===== config.mk =====
export PLATFORM = ihp-sg13g2
export DESIGN_NAME = apb_master_ctrl_flat
export DESIGN_NICKNAME = d
export VERILOG_FILES = /design/src/rtl/apb_pkg.sv /design/src/rtl/apb_master_ctrl_if.sv /design/src/rtl/apb_master_timeout.sv /design/src/rtl/apb_master_ctrl.sv /design/src/flat_wrapper.sv
export SDC_FILE = /design/constraint.sdc
export NUM_CORES = 1
export LEC_CHECK = 0
export BUFFER_PORTS_ARGS = -buffer_cell sg13g2_buf_4
export CAP_MARGIN = 30
export CORE_MARGIN = 24
export CORE_UTILIZATION = 46
export CTS_BUF_LIST = sg13g2_buf_4
export DETAILED_ROUTE_END_ITERATION = 16
export GPL_ROUTABILITY_DRIVEN = 0
export PLACE_DENSITY = 0.85
export SYNTH_ARGS = -nofsm -noshare
export SYNTH_HDL_FRONTEND = slang
export SYNTH_SLANG_ARGS = --single-unit

===== constraint.sdc =====
create_clock -name PCLK -period 0.9 [get_ports PCLK]
set_input_delay 0.045 -clock PCLK [delete_from_list [all_inputs] [get_ports PCLK]]
set_output_delay 0.045 -clock PCLK [all_outputs]
set_load 0.05 [all_outputs]

===== src/rtl/apb_pkg.sv =====
// Shared types and default widths for the APB initiator.
// Latency: none, declarations only.
// Backpressure: not applicable.
package apb_pkg;

    localparam int APB_AWIDTH = 8;
    localparam int APB_DWIDTH = 8;

    typedef enum logic [1:0] {
        IDLE   = 2'b00,
        SETUP  = 2'b01,
        ACCESS = 2'b10
    } apb_state_e;

endpackage


===== src/rtl/apb_master_ctrl_if.sv =====
// Command-side and APB-side signal bundle for the APB initiator.
// Latency: none, wiring only.
// Backpressure: REQ_READY gates commands; PREADY stretches ACCESS.
interface apb_master_ctrl_if
    import apb_pkg::*;
#(
    parameter int AWIDTH = APB_AWIDTH,
    parameter int DWIDTH = APB_DWIDTH
);
    logic              REQ_VALID;
    logic              REQ_READY;
    logic              REQ_WRITE;
    logic [AWIDTH-1:0] REQ_ADDR;
    logic [DWIDTH-1:0] REQ_WDATA;
    logic              RSP_VALID;
    logic [DWIDTH-1:0] RSP_RDATA;
    logic              RSP_ERR;
    logic              PSEL;
    logic              PENABLE;
    logic              PWRITE;
    logic [AWIDTH-1:0] PADDR;
    logic [DWIDTH-1:0] PWDATA;
    logic [DWIDTH-1:0] PRDATA;
    logic              PREADY;

    // The initiator: owns the APB control lines and the response side.
    modport master (
        input  REQ_VALID, REQ_WRITE, REQ_ADDR, REQ_WDATA, PRDATA, PREADY,
        output REQ_READY, RSP_VALID, RSP_RDATA, RSP_ERR,
        output PSEL, PENABLE, PWRITE, PADDR, PWDATA
    );

    // The environment: issues commands and plays the APB slave.
    modport slave (
        output REQ_VALID, REQ_WRITE, REQ_ADDR, REQ_WDATA, PRDATA, PREADY,
        input  REQ_READY, RSP_VALID, RSP_RDATA, RSP_ERR,
        input  PSEL, PENABLE, PWRITE, PADDR, PWDATA
    );

endinterface


===== src/rtl/apb_master_timeout.sv =====
// ACCESS wait-state counter; flags the edge on which the wait budget runs out.
// Latency: o_expired is combinational from the count and i_en.
// Backpressure: none; counts only while i_en (PREADY low in ACCESS).
module apb_master_timeout #(
    parameter int TIMEOUT = 16
) (
    input  logic i_clk,
    input  logic i_rst_n,
    input  logic i_clr,
    input  logic i_en,
    output logic o_expired
);

    // The count already holds TIMEOUT-1 waits when the TIMEOUT-th wait edge arrives.
    localparam logic [7:0] LIMIT = 8'(TIMEOUT - 1);

    logic [7:0] r_cnt;

    // Wait counter: cleared when ACCESS is entered, bumped per stalled ACCESS cycle.
    always_ff @(posedge i_clk) begin
        if (!i_rst_n) begin
            r_cnt <= 8'd0;
        end else if (i_clr) begin
            r_cnt <= 8'd0;
        end else if (i_en && !o_expired) begin
            r_cnt <= r_cnt + 8'd1;
        end
    end

    assign o_expired = i_en && (r_cnt == LIMIT);

endmodule


===== src/rtl/apb_master_ctrl.sv =====
// Single-outstanding APB initiator: one command becomes one SETUP+ACCESS transfer.
// Latency: RSP_VALID in the 3rd cycle after accept with PREADY=1; +1 cycle per wait state.
// Backpressure: REQ_READY only in IDLE; ACCESS stalls on PREADY (abort when APB_MASTER_TIMEOUT_EN).
module apb_master_ctrl
    import apb_pkg::*;
#(
    parameter int AWIDTH  = APB_AWIDTH,
    parameter int DWIDTH  = APB_DWIDTH,
    parameter int TIMEOUT = 16
) (
    input logic               PCLK,
    input logic               PRESETN,
    apb_master_ctrl_if.master bus
);

    apb_state_e        r_state,       w_nxt_state;
    logic              r_req_ready,   w_nxt_req_ready;
    logic              r_psel,        w_nxt_psel;
    logic              r_penable,     w_nxt_penable;
    logic              r_pwrite,      w_nxt_pwrite;
    logic [AWIDTH-1:0] r_paddr,       w_nxt_paddr;
    logic [DWIDTH-1:0] r_pwdata,      w_nxt_pwdata;
    logic              r_rsp_valid,   w_nxt_rsp_valid;
    logic [DWIDTH-1:0] r_rsp_rdata,   w_nxt_rsp_rdata;
    logic              r_rsp_err,     w_nxt_rsp_err;
    logic              w_expired;

`ifdef APB_MASTER_TIMEOUT_EN
    logic w_to_clr;
    logic w_to_en;

    assign w_to_clr = (r_state == SETUP);
    assign w_to_en  = (r_state == ACCESS) && !bus.PREADY;

    apb_master_timeout #(
        .TIMEOUT (TIMEOUT)
    ) u_timeout (
        .i_clk     (PCLK),
        .i_rst_n   (PRESETN),
        .i_clr     (w_to_clr),
        .i_en      (w_to_en),
        .o_expired (w_expired)
    );
`else
    // Without the watchdog ACCESS waits for PREADY forever and never aborts.
    assign w_expired = 1'b0;
`endif

    // State and every bus-visible output are registered together.
    always_ff @(posedge PCLK) begin
        if (!PRESETN) begin
            r_state     <= IDLE;
            r_req_ready <= 1'b1;
            r_psel      <= 1'b0;
            r_penable   <= 1'b0;
            r_pwrite    <= 1'b0;
            r_paddr     <= '0;
            r_pwdata    <= '0;
            r_rsp_valid <= 1'b0;
            r_rsp_rdata <= '0;
            r_rsp_err   <= 1'b0;
        end else begin
            r_state     <= w_nxt_state;
            r_req_ready <= w_nxt_req_ready;
            r_psel      <= w_nxt_psel;
            r_penable   <= w_nxt_penable;
            r_pwrite    <= w_nxt_pwrite;
            r_paddr     <= w_nxt_paddr;
            r_pwdata    <= w_nxt_pwdata;
            r_rsp_valid <= w_nxt_rsp_valid;
            r_rsp_rdata <= w_nxt_rsp_rdata;
            r_rsp_err   <= w_nxt_rsp_err;
        end
    end

    // Next-state and next-output decode; address/data/direction hold unless a command is taken.
    always_comb begin
        w_nxt_state     = r_state;
        w_nxt_psel      = r_psel;
        w_nxt_penable   = r_penable;
        w_nxt_pwrite    = r_pwrite;
        w_nxt_paddr     = r_paddr;
        w_nxt_pwdata    = r_pwdata;
        w_nxt_rsp_valid = 1'b0;
        w_nxt_rsp_rdata = r_rsp_rdata;
        w_nxt_rsp_err   = r_rsp_err;

        case (r_state)
            IDLE: begin
                if (bus.REQ_VALID && r_req_ready) begin
                    w_nxt_pwrite  = bus.REQ_WRITE;
                    w_nxt_paddr   = bus.REQ_ADDR;
                    w_nxt_pwdata  = bus.REQ_WDATA;
                    w_nxt_psel    = 1'b1;
                    w_nxt_penable = 1'b0;
                    w_nxt_state   = SETUP;
                end
            end
            SETUP: begin
                w_nxt_penable = 1'b1;
                w_nxt_state   = ACCESS;
            end
            ACCESS: begin
                // A ready slave wins over an expiring watchdog on the same edge.
                if (bus.PREADY) begin
                    w_nxt_psel      = 1'b0;
                    w_nxt_penable   = 1'b0;
                    w_nxt_rsp_valid = 1'b1;
                    w_nxt_rsp_err   = 1'b0;
                    if (!r_pwrite) begin
                        w_nxt_rsp_rdata = bus.PRDATA;
                    end
                    w_nxt_state     = IDLE;
                end else if (w_expired) begin
                    w_nxt_psel      = 1'b0;
                    w_nxt_penable   = 1'b0;
                    w_nxt_rsp_valid = 1'b1;
                    w_nxt_rsp_err   = 1'b1;
                    w_nxt_state     = IDLE;
                end
            end
            default: begin
                w_nxt_psel    = 1'b0;
                w_nxt_penable = 1'b0;
                w_nxt_state   = IDLE;
            end
        endcase

        w_nxt_req_ready = (w_nxt_state == IDLE);
    end

    assign bus.REQ_READY = r_req_ready;
    assign bus.PSEL      = r_psel;
    assign bus.PENABLE   = r_penable;
    assign bus.PWRITE    = r_pwrite;
    assign bus.PADDR     = r_paddr;
    assign bus.PWDATA    = r_pwdata;
    assign bus.RSP_VALID = r_rsp_valid;
    assign bus.RSP_RDATA = r_rsp_rdata;
    assign bus.RSP_ERR   = r_rsp_err;

endmodule


===== src/flat_wrapper.sv =====
// flat-port wrapper written by rule: the top's interface ports become plain ports
module apb_master_ctrl_flat import apb_pkg::*;
#(
    parameter int AWIDTH  = APB_AWIDTH,
    parameter int DWIDTH  = APB_DWIDTH,
    parameter int TIMEOUT = 16
)
  (PCLK, PRESETN, bus_REQ_VALID, bus_REQ_WRITE, bus_REQ_ADDR, bus_REQ_WDATA, bus_PRDATA, bus_PREADY, bus_REQ_READY, bus_RSP_VALID, bus_RSP_RDATA, bus_RSP_ERR, bus_PSEL, bus_PENABLE, bus_PWRITE, bus_PADDR, bus_PWDATA);
  apb_master_ctrl_if #(.AWIDTH(AWIDTH), .DWIDTH(DWIDTH)) bus_i ();
  input logic PCLK;
  input logic PRESETN;
  input wire logic [$bits(bus_i.REQ_VALID)-1:0] bus_REQ_VALID;
  input wire logic [$bits(bus_i.REQ_WRITE)-1:0] bus_REQ_WRITE;
  input wire logic [$bits(bus_i.REQ_ADDR)-1:0] bus_REQ_ADDR;
  input wire logic [$bits(bus_i.REQ_WDATA)-1:0] bus_REQ_WDATA;
  input wire logic [$bits(bus_i.PRDATA)-1:0] bus_PRDATA;
  input wire logic [$bits(bus_i.PREADY)-1:0] bus_PREADY;
  output wire logic [$bits(bus_i.REQ_READY)-1:0] bus_REQ_READY;
  output wire logic [$bits(bus_i.RSP_VALID)-1:0] bus_RSP_VALID;
  output wire logic [$bits(bus_i.RSP_RDATA)-1:0] bus_RSP_RDATA;
  output wire logic [$bits(bus_i.RSP_ERR)-1:0] bus_RSP_ERR;
  output wire logic [$bits(bus_i.PSEL)-1:0] bus_PSEL;
  output wire logic [$bits(bus_i.PENABLE)-1:0] bus_PENABLE;
  output wire logic [$bits(bus_i.PWRITE)-1:0] bus_PWRITE;
  output wire logic [$bits(bus_i.PADDR)-1:0] bus_PADDR;
  output wire logic [$bits(bus_i.PWDATA)-1:0] bus_PWDATA;
  assign bus_i.REQ_VALID = bus_REQ_VALID;
  assign bus_i.REQ_WRITE = bus_REQ_WRITE;
  assign bus_i.REQ_ADDR = bus_REQ_ADDR;
  assign bus_i.REQ_WDATA = bus_REQ_WDATA;
  assign bus_i.PRDATA = bus_PRDATA;
  assign bus_i.PREADY = bus_PREADY;
  assign bus_REQ_READY = bus_i.REQ_READY;
  assign bus_RSP_VALID = bus_i.RSP_VALID;
  assign bus_RSP_RDATA = bus_i.RSP_RDATA;
  assign bus_RSP_ERR = bus_i.RSP_ERR;
  assign bus_PSEL = bus_i.PSEL;
  assign bus_PENABLE = bus_i.PENABLE;
  assign bus_PWRITE = bus_i.PWRITE;
  assign bus_PADDR = bus_i.PADDR;
  assign bus_PWDATA = bus_i.PWDATA;
  apb_master_ctrl #(.AWIDTH(AWIDTH), .DWIDTH(DWIDTH), .TIMEOUT(TIMEOUT)) u_core (.PCLK(PCLK), .PRESETN(PRESETN), .bus(bus_i));
endmodule

Word-level counts from Yosys, hierarchy flattened
Index checks and enable logic that the tools add are counted.

Equality and inequality tests: 4. Bitwise operators: 2. Reduce and logical (&&, ||, !) cells: 9. Mux-type cells: 9.

Operator list (number): $reduce_and 2->1 (4); $pmux 1 s3 (2); $pmux 2 s3 (1); $reduce_and 3->1 (2); $logic_not 2->1 (2); $mux 1 (4); $mux 2 (2); $eq 2x1->1 const B (1); $eq 2x2->1 const B (1); $ne 2x1->1 const B (1); $ne 2x2->1 const B (1); $not 1->1 (2); $logic_and 1x1->1 (1).

Output and inout bits: 30. Flip-flop bits (word level): 32. Input port bits: 29. Logic and storage cells: 34.

Longest topological paths before layout
Gate-level depths: netlist of the first run.

Word-level depth: 4. Depth in mapped cells: 5. Mapped depth without buffers: 3.

Worst setup path before layout of the first run
No wires, ideal clock.

Kind: reg-to-reg. From: register u_core.r_req_ready (netlist: u_core.bus.REQ_READY). To: register u_core.r_paddr[0] (netlist: u_core.bus.PADDR[0]). Path slack: -78 ps. Arrival time: 857 ps. Stages on the path, launching flop included: 5. Data required time: 778 ps. Path buffers: 1. Cells stage by stage: dfrbpq_1 -> nand2_1 -> nor3_2 -> buf_2 -> mux2_1.

Word-level cells in the longest chain between the ends: 2.

RTL lines: start, declared (line apb_master_ctrl.sv:17) `logic r_req_ready, w_nxt_req_ready;`; start signal, assigned (line apb_master_ctrl.sv:64) `r_req_ready <= w_nxt_req_ready;`; $logic_and 1x1->1 (line apb_master_ctrl.sv:90) `if (bus.REQ_VALID && r_req_ready) begin`; $reduce_and 2->1 (no source line); end signal, assigned (line apb_master_ctrl.sv:68) `r_paddr <= w_nxt_paddr;`; end, declared (line apb_master_ctrl.sv:21) `logic [AWIDTH-1:0] r_paddr, w_nxt_paddr;`.

No other way between the ends. A chain may end at the register's enable or synchronous reset.

Final worst setup path of the first run
From: register u_core.r_req_ready (netlist: u_core.bus.REQ_READY). To: register u_core.r_pwdata[6] (netlist: u_core.bus.PWDATA[6]).

Word-level cells in the longest chain between the ends: 2.

RTL lines: $logic_and 1x1->1 (line apb_master_ctrl.sv:90); $reduce_and 2->1 (no source line); end signal, assigned (line apb_master_ctrl.sv:69) `r_pwdata <= w_nxt_pwdata;`; end, declared (line apb_master_ctrl.sv:22) `logic [DWIDTH-1:0] r_pwdata, w_nxt_pwdata;`.

No other way between the ends.

==> results.sh, run 1 <==
export IMPL_status="complete, no violations"
export IMPL_tapCellCount=0
export IMPL_max_clock_path_buffers=2
export IMPL_cp_endpoint="u_core.bus.PWDATA[6]"
export IMPL_place_hpwl_um=4596
export IMPL_worstPathArrival_ns=0.96
export IMPL_setup_violations=0
export IMPL_clock_sinks=31
export IMPL_num_antenna_cells=0
export IMPL_num_vias=1165
export IMPL_critPathCaptureType="register"
export IMPL_htreeDepth=3
export IMPL_overflow=0
export IMPL_synth_xor_xnor_area_share_pct=0
export IMPL_p_leak_uw=0.1251
export IMPL_synth_comb_area_leader="simple AND/OR/NAND/NOR gates"
export IMPL_cp_max_fo=5
export IMPL_synth_area_top_cells="dfrbpq_1 (56%), and2_1 (17%), mux2_1 (17%)"
export IMPL_syn_area_um2=2700
export IMPL_clk_pin_slew_ns=0.04
export IMPL_hold_path_class="in2reg"
export IMPL_cts_tree="done"
export IMPL_cp_required_ns=1.00
export IMPL_r2r_end="u_core.bus.PWDATA[6]"
export IMPL_fmax_mhz=1168
export IMPL_crit_buf_inv=2
export IMPL_drive_gt1_share_pct=31.60
export IMPL_grt_max_degree=9
export IMPL_critPathLaunchType="register"
export IMPL_ff2ff_setup_slack_ns=0.04
export IMPL_yosysTopAreaCell="dfrbpq_1"
export IMPL_finalSetupTns_ns=0
export IMPL_synth_top_cell_area_share_pct=56.25
export IMPL_yosys_cell_count_top_type="and2_1"
export IMPL_place_ws_ns=-0.01806
export IMPL_rr_startpoint="u_core.bus.REQ_READY"
export IMPL_routed_wl_um=5562
export IMPL_p_per_area_nw_per_um2=822.3
export IMPL_drcViolationCount=0
export IMPL_grt_pass1_vias=1304
export IMPL_synth_mux_area_share_pct=16.80
export IMPL_maxSlewHeadroom_pct=95.06
export IMPL_netlist_instances=136
export IMPL_finish_net_count=274
export IMPL_cts_buffers=9
export IMPL_synth_common_cells="and2_1 (51), dfrbpq_1 (31), mux2_1 (25)"
export IMPL_initial_core_util_pct=49.26
export IMPL_die_h_um=124.6
export IMPL_via_per_inst=4.660
export IMPL_path_common_cell="buf_2"
export IMPL_core_um2=5481
export IMPL_drt_first_pass_iters=4
export IMPL_fp_dieArea_um2=15530
export IMPL_grt_first_pass_wirelength_um=8575
export IMPL_worst_slew_pin_slew_ns=0.1238
export IMPL_die_w_um=124.6
export IMPL_fin_ws_ns=0.04353
export IMPL_ctsRootBufferMaster="buf_4"
export IMPL_ys_warn_count=1
export IMPL_final_antenna_net_count=0
export IMPL_grt_usage_pct=5.143
export IMPL_min_period_over_period_pct=95.16
export IMPL_ys_ff_latch=31
export IMPL_clock_latency_ns=0.22
export IMPL_syn_area_per_cell_um2=19.85
export IMPL_area_growth_pct=49.66
export IMPL_num_rows=19
export IMPL_cp_cell_sequence="nand2_1 -> nor3_2 -> buf_2 -> buf_2 -> mux2_1"
export IMPL_ff2ff_path_depth=5
export IMPL_synth_compound_area_share_pct=1.815
export IMPL_wire_per_inst_um=22.25
export IMPL_synthFlopType="dfrbpq_1"
export IMPL_finClkSkew_ns=0.005023
export IMPL_path_depth=5
export IMPL_synthSimpleGateAreaFrac_pct=21.10
export IMPL_fin_util_pct=73.72
export IMPL_drv_fanout=0
export IMPL_slowest_stage="dfrbpq_2"
export IMPL_io_buffers=57
export IMPL_vdd_ir_drop_max_mv=6.220
export IMPL_cts_hold_buffers=0
export IMPL_fin_area_um2=4041
export IMPL_cpPeakStageDelay_ns=0.19
export IMPL_slew_violations=0
export IMPL_antenna_found_initial=0
export IMPL_drtIter0Drc=49
export IMPL_critPathLaunch="u_core.bus.REQ_READY"
export IMPL_worst_setup_path_type="reg2reg"
export IMPL_path_delay_family="buffers and inverters"
export IMPL_min_from="bus_PREADY"
export IMPL_hold_violations=0
export IMPL_place_area_um2=3827
export IMPL_maxCapViolCount=0
export IMPL_synth_cell_type_count=19
export IMPL_boundaryPins=59
export IMPL_fin_crit_ns=0.8565
export IMPL_seq_area_frac_synth_pct=56.25
final cells by class:
cell class / instances / area (um^2)
Sequential cell: 31 / 1520
Tie cell: 32 / 232.2
Clock inverter: 7 / 38.10
Inverter: 2 / 10.89
Multi-Input combinational cell: 91 / 1072
Clock buffer: 9 / 130.6
Fill cell: 232 / 1441
Timing Repair Buffer: 78 / 1036
power by group:
part | total (uW) | internal [uW] | switching [uW]
logic | 581 | 292 | 289
registers | 2020 | 1980 | 35.3
clock network | 725 | 388 | 337
total | 3320 | 2660 | 661
through the flow:
stage               cells  hold WS (ns)  total power [uW]
global placement      229        0.2440              2587
finish                250       0.01386              3323
CTS                   248      0.009647              3342
global route          250      0.005555              3467
detailed placement    229        0.2435              2601
floorplan             166        0.1580              2366
cells in the final DEF, fill, tap and decap left out, drive strengths merged:
cell type and n:
a21o 1, a21oi 1, and2 51, and3 1
buf 87, dfrbpq 31, inv 9, mux2 25
nand2 2, nand3b 2, nor2 2, nor3 2
o21ai 3, or2 1, tiehi 31, tielo 1
timing repair:
action                                 in CTS  in global routing
setup buffers                               3                  2
resized for setup                           0                  1
pin swaps                                   1                  1
setup endpoints to repair                   9                 13
endpoints found under the hold margin       0                  0
routing by layer:
metal	vias up	wire (um)	GRT usage (%)
Metal1	653	-	-
Metal5	-	0	0
Metal4	0	82	0
Metal3	15	2413	7.726
Metal2	497	3066	13.52
how the worst min path moves through the flow:
stage / endpoint / depth (start not counted)
after detailed placement: u_core.bus.RSP_VALID / 3
final: u_core.bus.RSP_VALID / 3
after global routing: u_core.bus.RSP_VALID / 3
after global placement: u_core.bus.RSP_VALID / 3
after CTS: u_core.bus.RSP_VALID / 3
after floorplan: u_core.bus.RSP_VALID / 2
worst register-to-register path: cells and delay by family (launching register included):
kind | cells | stage delay, ns
and+or+nand+nor | 2 | 0.17
DFF | 1 | 0.19
muxes | 1 | 0.17
buffers and inverters | 2 | 0.22
logic make-up after synthesis:
kind of cell / Yosys count
other cells: 2
simple gates: 61
flops: 31
mux: 25
compound gates: 5
buf+inv: 12
sequential cells by signal, indices dropped and copies added, names as in the netlist:
name,cells
u_core.bus.PADDR,8
u_core.bus.PENABLE,1
u_core.bus.PSEL,1
u_core.bus.PWDATA,8
u_core.bus.PWRITE,1
u_core.bus.REQ_READY,1
u_core.bus.RSP_RDATA,8
u_core.bus.RSP_VALID,1
u_core.r_state,2
No activity file was read; power rests on OpenSTA's default activity.
==> inputs of run 2 (changes only) <==
- RECOVER_POWER: not set -> 100
==> results.sh, run 2 (synthesis results as in run 1) <==
export IMPL_p_comb_share_pct=16.1
export IMPL_maxSlewHeadroom_pct=90.66
export IMPL_clock_latency_ns=0.22
export IMPL_place_hpwl_um=4596
export IMPL_num_rows=19
export IMPL_boundaryPins=59
export IMPL_clock_sinks=31
export IMPL_grt_first_pass_wirelength_um=8575
export IMPL_finish_net_count=274
export IMPL_hold_ws_ns=0.01292
export IMPL_drtIter0Drc=53
export IMPL_wire_per_inst_um=22.38
export IMPL_htreeDepth=3
export IMPL_die_h_um=124.6
export IMPL_max_clock_path_buffers=2
export IMPL_num_vias=1165
export IMPL_initial_core_util_pct=49.26
export IMPL_overflow=0
export IMPL_hold_violations=0
export IMPL_regArea_um2=1520
export IMPL_num_antenna_cells=0
export IMPL_cp_cell_sequence="nand2_1 -> nor3_2 -> buf_2 -> buf_2 -> mux2_1"
export IMPL_final_cells=250
export IMPL_ctsRootBufferMaster="buf_4"
export IMPL_final_common_cell="and2_1"
export IMPL_antenna_found_initial=0
export IMPL_cts_hold_buffers=0
export IMPL_fin_crit_ns=0.8585
export IMPL_fp_dieArea_um2=15530
export IMPL_critPathCaptureType="register"
export IMPL_p_per_area_nw_per_um2=852.6
export IMPL_status="complete, no violations"
export IMPL_grt_max_degree=9
export IMPL_total_power_uw=3266
export IMPL_clk_pin_slew_ns=0.04
export IMPL_cpPeakStageDelay_ns=0.19
export IMPL_min_path_cells=3
export IMPL_multi_input_area_um2=1072
export IMPL_finClkSkew_ns=0.005272
export IMPL_slowest_stage="dfrbpq_2"
export IMPL_p_leak_uw=0.1299
export IMPL_cts_buffers=9
export IMPL_setup_violations=0
export IMPL_seq_power_share_pct=61.6
export IMPL_path_depth=5
export IMPL_worst_setup_path_type="reg2reg"
export IMPL_fin_area_um2=3830
export IMPL_path_delay_family="buffers and inverters"
export IMPL_routed_wl_um=5595
export IMPL_maxCapViolCount=0
export IMPL_worstPathArrival_ns=0.96
export IMPL_path_common_cell="buf_2"
export IMPL_cp_required_ns=1.00
export IMPL_via_per_inst=4.660
export IMPL_worst_slew_pin_slew_ns=0.2343
export IMPL_core_um2=5481
export IMPL_cts_tree="done"
export IMPL_drt_first_pass_iters=4
export IMPL_place_area_um2=3827
export IMPL_dp_cells=229
export IMPL_tapCellCount=0
export IMPL_p_int_uw=2606
export IMPL_switchingPower_uw=659.3
export IMPL_drive_gt1_share_pct=20.00
export IMPL_crit_buf_inv=2
export IMPL_final_cell_mix="and2_1 (51), buf_1 (41), buf_4 (39), tiehi (31), dfrbpq_1 (30)"
export IMPL_ff2ff_path_depth=5
export IMPL_hold_path_class="in2reg"
export IMPL_final_antenna_net_count=0
export IMPL_critPathLaunchType="register"
export IMPL_fmax_mhz=1165
export IMPL_area_growth_pct=41.87
export IMPL_drcViolationCount=0
export IMPL_die_w_um=124.6
export IMPL_grt_usage_pct=5.143
export IMPL_pwr_share_clk_pct=22.3
export IMPL_min_period_over_period_pct=95.39
export IMPL_grt_pass1_vias=1304
export IMPL_cp_max_fo=5
export IMPL_switching_share_pct=20.19
export IMPL_slew_violations=0
export IMPL_fill_cells=256
export IMPL_drv_fanout=0
export IMPL_vdd_ir_drop_max_mv=5.337
export IMPL_io_buffers=57
==> run 2: cell count changes in the layout (fill, tap and decap cells not counted) <==
cell and change:
buf_1 +29, buf_4 -29
==> run 2: metal layers <==
metal	share of wire (%)	track usage, %	routed length [um]
Metal2	55	13.52	3105
Metal5	0	0	0
Metal3	43	7.726	2428
Metal4	1.1	0	60
==> run 2: area by class of cell <==
class | instances | share of cell area [%]
Sequential cell | 31 | 39.70
Multi-Input combinational cell | 91 | 28.00
Timing Repair Buffer | 78 | 21.55
Tie cell | 32 | 6.063
Clock buffer | 9 | 3.411
Clock inverter | 7 | 0.9948
Inverter | 2 | 0.2842
==> run 2: final timing paths <==
kind,endpoint,from,slack [ns]
max,u_core.bus.PWDATA[6],u_core.bus.REQ_READY,0.04
min,u_core.bus.RSP_VALID,bus_PREADY,0.01
min reg2reg,u_core.bus.PENABLE,u_core.bus.PENABLE,0.36
max reg2reg,u_core.bus.PWDATA[6],u_core.bus.REQ_READY,0.04
==> run 2: worst min-delay path: stages <==
cell	delay [ns]
buf_4	0.06
nand3b_1	0.06
nor2_1	0.04
==> run 2: through the flow <==
stage            TNS, ns  worst slack [ns]  utilization, %
5_1_grt        -0.002833         -0.002833           69.88
2_1_floorplan          0          0.003186               -
4_1_cts                0           0.04438           73.35
3_5_place_dp    -0.05909          -0.01806           69.81
3_3_place_gp           0           0.03361           69.81
6_report               0           0.04146           69.88
==> run 2: power groups by stage <==
stage                     combinational, uW  sequential, uW  clock, uW
after floorplan                         196            2170          0
after global placement                  553            2030          0
after detailed placement                564            2040          0
after CTS                               575            2020        750
after global routing                    565            2020        825
final                                   526            2010        728
==> run 2: timing repair <==
| action | 4_1_cts | 5_1_grt |
|---|---|---|
| endpoints found under the setup margin | 9 | 13 |
| setup buffers | 3 | 2 |
| gates resized for setup | 0 | 1 |
| pin swaps | 1 | 1 |
==> inputs of run 3 (changes only) <==
- CORE_MARGIN: 24 -> not set
- PLACE_DENSITY: 0.85 -> 0.83
==> results.sh, run 3 (synthesis results as in run 1) <==
export IMPL_cts_buffers=9
export IMPL_cp_required_ns=0.99
export IMPL_num_rows=19
export IMPL_finClkSkew_ns=0.006076
export IMPL_worstPathArrival_ns=0.93
export IMPL_clock_sinks=31
export IMPL_ctsRootBufferMaster="buf_4"
export IMPL_tapCellCount=0
export IMPL_maxSlewHeadroom_pct=90.58
export IMPL_slew_violations=0
export IMPL_place_hpwl_um=4417
export IMPL_fin_crit_ns=0.8373
export IMPL_die_w_um=111.6
export IMPL_overflow=0
export IMPL_status="complete, no violations"
export IMPL_core_um2=5481
export IMPL_worst_setup_path_type="reg2reg"
export IMPL_place_area_um2=3810
export IMPL_htreeDepth=3
export IMPL_cts_tree="done"
export IMPL_die_h_um=111.6
export IMPL_hold_path_end="u_core.bus.PENABLE"
export IMPL_rr_startpoint="u_core.bus.REQ_READY"
export IMPL_grt_max_degree=9
export IMPL_wire_per_inst_um=21.44
export IMPL_vdd_ir_drop_max_mv=10.96
export IMPL_min_from="bus_PREADY"
export IMPL_drt_first_pass_iters=4
export IMPL_antenna_found_initial=0
export IMPL_path_delay_family="simple AND/OR/NAND/NOR gates"
export IMPL_grt_first_pass_wirelength_um=8316
export IMPL_fmax_mhz=1194
export IMPL_r2r_end="u_core.bus.PADDR[6]"
export IMPL_p_per_area_nw_per_um2=852.9
export IMPL_slowest_stage="dfrbpq_2"
export IMPL_grt_pass1_vias=1260
export IMPL_fin_util_pct=69.28
export IMPL_hold_path_class="in2reg"
export IMPL_finish_net_count=269
export IMPL_critPathLaunchType="register"
export IMPL_critPathLaunch="u_core.bus.REQ_READY"
export IMPL_hold_violations=0
export IMPL_cp_cell_sequence="nand2_1 -> nor3_2 -> buf_4 -> mux2_1"
export IMPL_final_common_cell="and2_1"
export IMPL_clk_pin_slew_ns=0.04
export IMPL_p_leak_uw=0.1297
export IMPL_area_growth_pct=40.66
export IMPL_final_cell_mix="and2_1 (51), buf_4 (40), buf_1 (37), tiehi (31), dfrbpq_1 (30)"
export IMPL_cpPeakStageDelay_ns=0.19
export IMPL_drtIter0Drc=57
export IMPL_place_ws_ns=0.02073
export IMPL_via_per_inst=4.612
export IMPL_ff2ff_path_depth=4
export IMPL_num_antenna_cells=0
export IMPL_fin_ws_ns=0.06267
export IMPL_min_period_over_period_pct=93.04
export IMPL_routed_wl_um=5253
export IMPL_drv_fanout=0
export IMPL_maxCapViolCount=0
export IMPL_boundaryPins=59
export IMPL_initial_core_util_pct=49.26
export IMPL_total_power_uw=3239
export IMPL_io_buffers=57
export IMPL_num_vias=1130
export IMPL_rsz0062_at_grt="yes"
export IMPL_final_antenna_net_count=0
export IMPL_drcViolationCount=0
export IMPL_ff2ff_setup_slack_ns=0.06
export IMPL_worst_slew_pin_slew_ns=0.2362
export IMPL_cp_max_fo=8
export IMPL_clock_latency_ns=0.21
export IMPL_min_path_cells=4
export IMPL_drive_gt1_share_pct=20.00
export IMPL_max_clock_path_buffers=2
export IMPL_critPathCaptureType="register"
export IMPL_crit_buf_inv=1
export IMPL_setup_violations=0
export IMPL_grt_usage_pct=6.179
export IMPL_fp_dieArea_um2=12460
export IMPL_fin_area_um2=3798
-- run 3: layout make-up --
class / count / area, um^2
clock inverters: 7 / 38.10
inverters: 2 / 10.89
repair buffers: 73 / 792.9
multi-input cells: 91 / 1072
clock buffers: 9 / 130.6
tie cells: 32 / 232.2
flip-flops and latches: 31 / 1520
fillers: 270 / 1684
-- run 3: worst max-delay path by stage --
| stage | endpoint | cells past startpoint |
|---|---|---|
| global route | u_core.bus.PWDATA[1] | 4 |
| finish | u_core.bus.PADDR[6] | 4 |
| global placement | u_core.bus.PADDR[0] | 4 |
| CTS | u_core.bus.PADDR[3] | 4 |
| detailed placement | u_core.bus.PADDR[3] | 4 |
| floorplan | u_core.bus.PADDR[0] | 4 |
-- run 3: report_power, final --
part,total (uW),switching (uW),internal [uW]
combinational,508,282,226
clock,719,330,389
sequential,2010,30.5,1980
total,3240,643,2600
-- run 3: layer usage --
metal	global-route usage [%]	wire length, um
Metal5	0	0
Metal4	0	39
Metal3	9.284	2174
Metal2	16.30	3039
-- run 3: worst register-to-register path, stage delays in order (launching register included) --
cell	delay [ns]
dfrbpq_2	0.19
nand2_1	0.07
nor3_2	0.13
buf_4	0.17
mux2_1	0.17
-- run 3: per-stage QoR --
step | instances | hold WS, ns | TNS, ns
final | 245 | 0.07302 | 0
after global routing | 245 | 0.07109 | -0.007557
after CTS | 244 | 0.01971 | 0
after detailed placement | 228 | 0.2476 | 0
after global placement | 228 | 0.2435 | 0
after floorplan | 166 | 0.1580 | 0
-- run 3: what timing repair did --
| action | 4_1_cts | 5_1_grt |
|---|---|---|
| gates resized for setup | 0 | 4 |
| endpoints found under the setup margin | 0 | 17 |
| hold buffers | 0 | 0 |
| setup buffers | 0 | 1 |
